===== src/rtl/rx_strobe_scheduler.sv =====
// rx_strobe_scheduler: clock-enable strobes for the receive chain with one-sample symbol-timing adjust.
// Optional build macro RX_SCHED_STATUS_EN keeps live sym_phase/sym_count status; otherwise they read 0.
module rx_strobe_scheduler #(
  parameter int ACC_SYMS  = 64,
  parameter int SYM_CNT_W = 16
) (
  input  logic                 clk,
  input  logic                 reset,
  input  logic                 run,
  input  logic                 adj_req,
  input  logic                 adj_dir,
  output logic                 clk_int,
  output logic                 sam_clk,
  output logic                 sym_clk,
  output logic                 clear_accum,
  output logic                 adj_busy,
  output logic                 adj_done,
  output logic                 adj_err,
  output logic [1:0]           sym_phase,
  output logic [SYM_CNT_W-1:0] sym_count
);
  localparam int ACC_W = $clog2(ACC_SYMS);
  typedef enum logic [1:0] {IDLE, RUN, PEND} state_t;
  state_t state, state_nx;
  logic [1:0] b;
  logic [2:0] s, term;
  logic [ACC_W-1:0] acc;
  logic dir, active, accept, apply;
  assign active      = state != IDLE;
  assign clk_int     = active & b[0];
  assign sam_clk     = active & (b == 2'd3);
  assign sym_clk     = sam_clk & (s == term);
  assign clear_accum = sym_clk & (acc == ACC_W'(ACC_SYMS - 1));
  assign adj_busy    = state == PEND;
  assign accept      = (state == RUN) & run & adj_req;
  assign apply       = (state == PEND) & run & sym_clk;
  // next state: run low always idles, a request parks in PEND until the next boundary
  always_comb begin
    state_nx = !run ? IDLE : (state == IDLE) ? RUN : accept ? PEND : apply ? RUN : state;
  end
  // sequencing counters; idle keeps them cleared so the entry edge starts from zero
  always_ff @(posedge clk or negedge reset) begin
    if (!reset) begin
      state    <= IDLE;
      b        <= '0;
      s        <= '0;
      term     <= 3'd3;
      acc      <= '0;
      dir      <= 1'b0;
      adj_done <= 1'b0;
      adj_err  <= 1'b0;
    end else begin
      state    <= state_nx;
      adj_done <= apply;
      adj_err  <= adj_req & ~accept;
      if (accept) dir <= adj_dir;
      if (state == IDLE) begin
        b    <= '0;
        s    <= '0;
        term <= 3'd3;
        acc  <= '0;
      end else if (run) begin
        b <= b + 2'd1;
        if (sam_clk) s <= sym_clk ? 3'd0 : s + 3'd1;
        if (sym_clk) begin
          term <= apply ? (dir ? 3'd2 : 3'd4) : 3'd3;
          acc  <= (acc == ACC_W'(ACC_SYMS - 1)) ? '0 : acc + ACC_W'(1);
        end
      end
    end
  end
`ifdef RX_SCHED_STATUS_EN
  logic [1:0] phase;
  logic [SYM_CNT_W-1:0] cnt;
  // status: symbol count restarts on each run, phase offset survives run cycles
  always_ff @(posedge clk or negedge reset) begin
    if (!reset) begin
      phase <= '0;
      cnt   <= '0;
    end else begin
      if (state == IDLE && run) cnt <= '0;
      else if (sym_clk && run) cnt <= cnt + 1'b1;
      if (apply) phase <= dir ? phase + 2'd1 : phase - 2'd1;
    end
  end
  assign sym_phase = phase;
  assign sym_count = cnt;
`else
  assign sym_phase = '0;
  assign sym_count = '0;
`endif
endmodule


===== config.mk =====
export PLATFORM = asap7
export DESIGN_NAME = rx_strobe_scheduler
export DESIGN_NICKNAME = d
export VERILOG_FILES = /design/src/rtl/rx_strobe_scheduler.sv
export SDC_FILE = /design/constraint.sdc
export NUM_CORES = 1
export LEC_CHECK = 0
export BUFFER_PORTS_ARGS = -buffer_cell BUFx2_ASAP7_75t_R
export CAP_MARGIN = 20
export CORE_MARGIN = 2
export CORE_UTILIZATION = 45
export CORNER = WC
export DETAILED_ROUTE_END_ITERATION = 8
export PLACE_DENSITY = 0.72
export RECOVER_POWER = 100
export SKIP_CTS_REPAIR_TIMING = 1
export SLEW_MARGIN = 15
export SYNTH_ARGS = -nofsm -noshare
export SYNTH_HDL_FRONTEND = slang
export SYNTH_SLANG_ARGS = --single-unit
export TNS_END_PERCENT = 1

===== constraint.sdc =====
# times in ps, capacitances in fF
create_clock -name clk -period 550 [get_ports clk]
set_input_delay 110 -clock clk [delete_from_list [all_inputs] [get_ports clk]]
set_output_delay 110 -clock clk [all_outputs]
set_load 1 [all_outputs]

# ---- Word level (Yosys, flattened, before mapping)
# Cells that the tools add are included.
dict set report totals {
  output_inout_bits 25
  word_cells 53
  ff_bits 19
  inputBits 5
}
dict set report classes {
  eq_ne 6
  n_mux 19
  add_sub_neg 3
  n_reduce_logical 7
  bitwise_logic 10
}
# operator n
set ops {}
lappend ops {{2-to-1 mux 3 bit} 9}
lappend ops {{2-to-1 mux 6 bit} 4}
lappend ops {{2-to-1 mux 2 bit} 6}
lappend ops {{AND 1 bit} 9}
lappend ops {{nonzero test 2 bit} 4}
lappend ops {{adder 6 x 1 -> 6 bit (second input constant)} 1}
lappend ops {{== test 6 bit (second input constant)} 1}
lappend ops {{== test 2 bit (second input constant)} 2}
lappend ops {{!= test 4 x 1 -> 1 bit (second input constant)} 1}
lappend ops {{AND reduction 2 bit} 2}
lappend ops {{adder 3 x 1 -> 3 bit (second input constant)} 1}
lappend ops {{== test 3 bit} 1}
lappend ops {{adder 2 x 1 -> 2 bit (second input constant)} 1}
lappend ops {{== test 2 x 1 -> 1 bit (second input constant)} 1}
lappend ops {{logical NOT 2 bit} 1}
lappend ops {{NOT 1 bit} 1}

# ---- Logic depth before layout (Yosys ltp)
# Gate-level depths: netlist of the first run.
dict set report depth {
  ltp_word 8
  ltp_mapped 6
  depth_no_buf 5
}

# ---- Worst setup path before layout of the first run
# Ideal clock, no wire load.
dict set report synth_path {
  kind {flip-flop to output port}
  start {register s[0]}
  end {output clear_accum}
  path_stages_with_launch 5
  setup_slack_ps 116.5
  arrival_ps 323.5
  required_ps 440.0
  n_path_buf 0
  cell_sequence {DFFASRHQNx1 XOR2x2 OR4x2 OR4x1 INVx1}
}
dict set report synth_between {
  elab_chain_cells 3
}
# element line_no
set synth_rtl {}
lappend synth_rtl {{start, declared} 26} ;# logic [2:0] s, term;
lappend synth_rtl {{start signal, assigned} 64} ;# if (sam_clk) s <= sym_clk ? 3'd0 : s + 3'd1;
lappend synth_rtl {{== test 3 bit} 32} ;# assign sym_clk = sam_clk & (s == term);
lappend synth_rtl {{AND 1 bit} 32}
lappend synth_rtl {{AND 1 bit} 33} ;# assign clear_accum = sym_clk & (acc == ACC_W'(ACC_SYMS - 1));
lappend synth_rtl {{end, declared} 15} ;# output logic clear_accum,
# Every way passes these cells.

# ---- Worst setup path in the final report of the first run
dict set report layout_path {
  start {register s[1]}
  end {output clear_accum}
}
# Same word-level chain as after synthesis.

==> flow_summary.toml, run 1 <==
[global_route]
grt_overflow_total = 0
grt_pass1_vias = 1099
track_usage_pct = 3.97
grt_max_degree = 20
grt_pass1_wl_um = 553

[worst_setup_path]
crit_family = "simple AND/OR/NAND/NOR gates"
path_max_fanout = 5
critPathBufInv = 2
startpoint_type = "flop"
slowest_delay_ps = 125
slowest_stage = "DFFASRHQNx1"
endpoint_kind = "output pin"
cp.required_ps = 440
crit_chain = "XOR2x2 -> OR4x2 -> OR4x1 -> INVx1 -> BUFx2"
rr_worst_depth = 5
critical_path_class = "reg2out"
cp.arrival_ps = 429
cp.depth = 5

[power_and_ir_drop]
total_power_mw = 0.0502
power_density_nw_per_um2 = 2420
leakage_nw = 204
ir_drop_uv = 897

[synthesis]
synth_top_area_share_pct = 40.6
synth_area_leader_cell = "DFFASRHQNx1"
yosys_warnings = 1
synth_ff_type = "DFFASRHQNx1"
synthCells = 129
synthTopCellsByArea = "DFFASRHQNx1 (41%), BUFx2 (8.2%), OA21x2 (4.0%)"
synth_async_sr_flop_share_pct = 100
ys_types = 32
synth_top_cells_by_count = "BUFx2 (20), DFFASRHQNx1 (19), INVx1 (12), AND3x1 (8), OA21x2 (7)"
yosysSeqAreaShare_pct = 40.6
postSynthAreaPerCell_um2 = 0.137
ys_ff_latch = 19
netlist_area_um2 = 17.7
yosysMostFrequentCell = "BUFx2"

[floorplan]
fp.dieH_um = 10.3
ios = 30
placementRows = 22
die_w_um = 10.3
die_area_um2 = 106
coreArea_um2 = 36.9
start_util_pct = 48.1

[place]
dp_cells = 198
dp_slack_ps = 80.8
dp_hpwl_um = 268
numPortBuffers = 11
gp_congestion = 0.506

[clocking]
clk_pin_slew_ps = 51
clk_path_buf_depth = 2
clock_latency_ps = 68
numCtsBuffers = 3
clock_sinks = 19
root_buffer = "BUFx2"
cts_tree = "done"
htree_levels = 1

[timing]
relSlewSlack_pct = 57.8
tightestPinTransition_ps = 135
fin_ws_ps = 10.8
finalCritPeriodShare_pct = 98.0
hold_viol_final = 0
max_freq_ghz = 1.85
clock_skew_ps = 6.49
setup_viol = 0
fin_crit_ps = 539
drv_slew = 0

[finish]
multi_input_area_um2 = 7.68
seqCellArea_um2 = 7.20
syn_to_final_growth_pct = 16.9
nFillCells = 201
diodes = 0
instances_no_fill = 216
num-nets-final = 178
final_layout_size_suffix_gt1_share_pct = 33.1

[worst_hold_path]
holdCritPathClass = "in2async"

[flow_run]
max-cap-violations = 0

[routing]
wirelength_um = 350
via_count = 1206
via_per_inst = 5.58
wire_per_inst_um = 1.62
drc = 0
first_pass_iters = 2
drt_first_iter_violations = 35
final_antenna_net_count = 0

[run_status]
status = "finished clean"
[worst reg2reg max path: stages, from the launching register on]
cell and delay, ps:
DFFASRHQNx1 125, BUFx2 47, XNOR2x2 42, AND5x1 108, AND4x1 70, AO221x2 38
[per-layer routing]
metal / vias to the layer above / wire length (µm) / part of all wire [%] / GRT usage, %
M4: 6 / 43 / 12 / 2.34
M7: - / 0 / 0 / 0
M6: 0 / 0 / 0 / 0
M2: 660 / 152 / 43 / 9.59
M1: 462 / - / - / -
M3: 78 / 150 / 43 / 6.59
M5: 0 / 4 / 1.1 / 1.03
[cells in the final DEF, fill, tap and decap left out, drive strengths merged]
cell        n
AND2        6
AND3        8
AND4        3
AND5        1
AO21        6
AO211       1
AO221       1
AO32        1
AOI21       3
AOI211      3
BUF        32
DFFASRHQN  19
INV        14
NAND2       4
NOR2        5
OA21        7
OA211       1
OAI21       3
OR2         1
OR3         4
OR4         4
OR5         1
TIEHI      19
TIELO      18
XNOR2       4
XOR2        3
[power breakdown]
group,switching (mW),internal [mW]
clock,0.00969,0.00577
combinational,0.00687,0.00457
sequential,0.00110,0.0220
total,0.0177,0.0324
[worst paths after layout]
path | startpoint | to | slack, ps
worst max-delay path | s[1] | clear_accum | 11
worst min-delay path | reset | dir | 51
worst max register to register | s[1] | term[2] | 101
worst min register to register | acc[3] | acc[3] | 109
max in group asynchronous | reset | term[0] | 425
min in group clk | adj_dir | dir | 64
[through the flow]
stage / hold slack (ps) / utilization [%] / setup TNS (ps) / area, µm²
global placement: 107 / 53.2 / 0 / 19.6
global route: 49.6 / 56.2 / -0.811 / 20.7
finish: 51.3 / 56.2 / 0 / 20.7
floorplan: 67.2 / - / 0 / 19.3
CTS: 51.9 / 54.0 / -5.54 / 19.9
detailed placement: 109 / 53.2 / 0 / 19.6
[sequential cells by signal (all words and copies together) (netlist names)]
signal,cells
acc,6
s,3
term,3
b,2
state,2
adj_done,1
adj_err,1
dir,1
[layout make-up]
| type | count | area share (%) |
|---|---|---|
| well taps | 44 | 6.19 |
| clock buffers | 4 | 1.41 |
| tie cells | 37 | 7.81 |
| flip-flops and latches | 19 | 34.7 |
| multi-input cells | 70 | 37.1 |
| inverters | 14 | 2.95 |
| repair buffers | 28 | 9.85 |
[cell families after synthesis]
group / Yosys count / share of synthesized area (%)
xor gates and xnor gates: 7 / 6.33
and+or+nand+nor: 37 / 20.6
DFF: 19 / 40.6
other: 2 / 0.493
AOI/OAI and AO/OA: 26 / 17.4
buffers and inverters: 38 / 14.6
No activity file was read; power rests on OpenSTA's default activity.
==> run 2, diff against run 1 <==
==> constraint.sdc (replaced) <==
# times in ps, capacitances in fF
create_clock -name clk -period 590 [get_ports clk]
set_input_delay 118 -clock clk [delete_from_list [all_inputs] [get_ports clk]]
set_output_delay 118 -clock clk [all_outputs]
set_load 1 [all_outputs]
==> run 2 against run 1 <==
Routed wire length is 9.1% lower. Register-to-register slack better by 41 ps. Global-route usage is 0.34 points lower. Critical path type unchanged.
==> flow_summary.toml, run 2 (synthesis results as in run 1) <==
[run_status]
status = "finished clean"

[timing]
relSlewSlack_pct = 57.5
setup_viol = 0
finalCritPeriodShare_pct = 94.6
rsz0062_at_grt = "false"
tightestPinTransition_ps = 136
clock_skew_ps = 6.95
fin_crit_ps = 558
hold_viol_final = 0
drv_slew = 0
max_freq_ghz = 1.79
whs_ps = 57.8
tns_ps = 0

[finish]
top_regs = "acc x6, s x3, term x3"
num-nets-final = 162
diodes = 0
instances_no_fill = 200
top_register = "acc"
final_cell_mix = "DFFASRHQNx1 (19), TIEHIx1 (19), TIELOx1 (18), BUFx2 (15), INVx1 (14)"
nFillCells = 187
postLayoutCoreUtil_pct = 53.4
multi_input_area_um2 = 7.68
final_layout_size_suffix_gt1_share_pct = 26.3
fin_area_um2 = 19.7
largest_reg_flops = 6
seqCellArea_um2 = 7.20
syn_to_final_growth_pct = 11.1

[worst_hold_path]
holdCritPathClass = "in2async"

[floorplan]
ios = 30
die_w_um = 10.3
start_util_pct = 48.1
coreArea_um2 = 36.9
die_area_um2 = 106
placementRows = 22
fp.dieH_um = 10.3

[clocking]
clock_sinks = 19
clk_pin_slew_ps = 53
clock_latency_ps = 68
clk_path_buf_depth = 2
htree_levels = 1
cts_tree = "done"
root_buffer = "BUFx2"
numCtsBuffers = 3

[place]
numPortBuffers = 11
gp_congestion = 0.506
dp_cells = 196
detailed_place.area_um2 = 19.5
dp_hpwl_um = 259

[routing]
drc = 0
drt_first_iter_violations = 43
wire_per_inst_um = 1.59
first_pass_iters = 2
via_count = 1107
via_per_inst = 5.54
final_antenna_net_count = 0
wirelength_um = 318

[power_and_ir_drop]
power_density_nw_per_um2 = 2540
leakage_nw = 184
ir_drop_uv = 853

[worst_setup_path]
path_max_fanout = 6
startpoint_type = "flop"
critical_path_class = "reg2out"
cp.required_ps = 472
cp.arrival_ps = 440
endpoint_kind = "output pin"

[global_route]
track_usage_pct = 3.64
grt_pass1_wl_um = 509
grt_max_degree = 20
grt_pass1_vias = 1021
grt_overflow_total = 0

[flow_run]
max-cap-violations = 0
-- run 2: cell count changes in the layout (fill, tap and decap cells not counted) --
cell    previous run  this run
BUFx10             0         1
BUFx2             32        15
-- run 2: final cells by class --
type,instances,share of cell area (%)
tie cells,37,8.22
clock buffers,4,2.15
repair buffers,12,4.44
flip-flops and latches,19,36.6
multi-input cells,70,39.0
inverters,14,3.11
well taps,44,6.51
-- run 2: report_power, final --
part	internal [mW]	total, mW	switching [mW]
Sequential	0.0205	0.0220	0.00147
Clock	0.00965	0.0188	0.00916
Combinational	0.00345	0.00913	0.00554
Total	0.0336	0.0500	0.0162
-- run 2: critical path, cell delays in order (launching register included) --
cell and delay [ps]:
DFFASRHQNx1 125, XOR2x2 57, OR4x2 85, OR4x1 62
INVx1 15, BUFx2 28
-- run 2: routing by layer --
metal,GRT usage (%),part of all wire [%],wire (µm)
M2,8.40,46,147
M6,0,0,0
M5,0.916,1.3,4
M3,6.13,41,129
M7,0,0,0
M4,2.45,12,37
-- run 2: path summary, 6_finish.rpt --
path	from	endpoint	slack (ps)	cells after the start
max	term[0]	clear_accum	32	5
min	reset	adj_done	58	1
max reg2reg	b[0]	term[2]	141	5
min reg2reg	acc[3]	acc[3]	110	2
max in group asynchronous	reset	term[1]	458	1
min in group clk	adj_dir	dir	75	2
-- run 2: per-stage QoR --
stage	worst slack (ps)	power (mW)
after floorplan	148	0.0316
after global placement	115	0.0316
after detailed placement	110	0.0318
after CTS	20.8	0.0503
after global routing	12.9	0.0522
final	31.9	0.0500
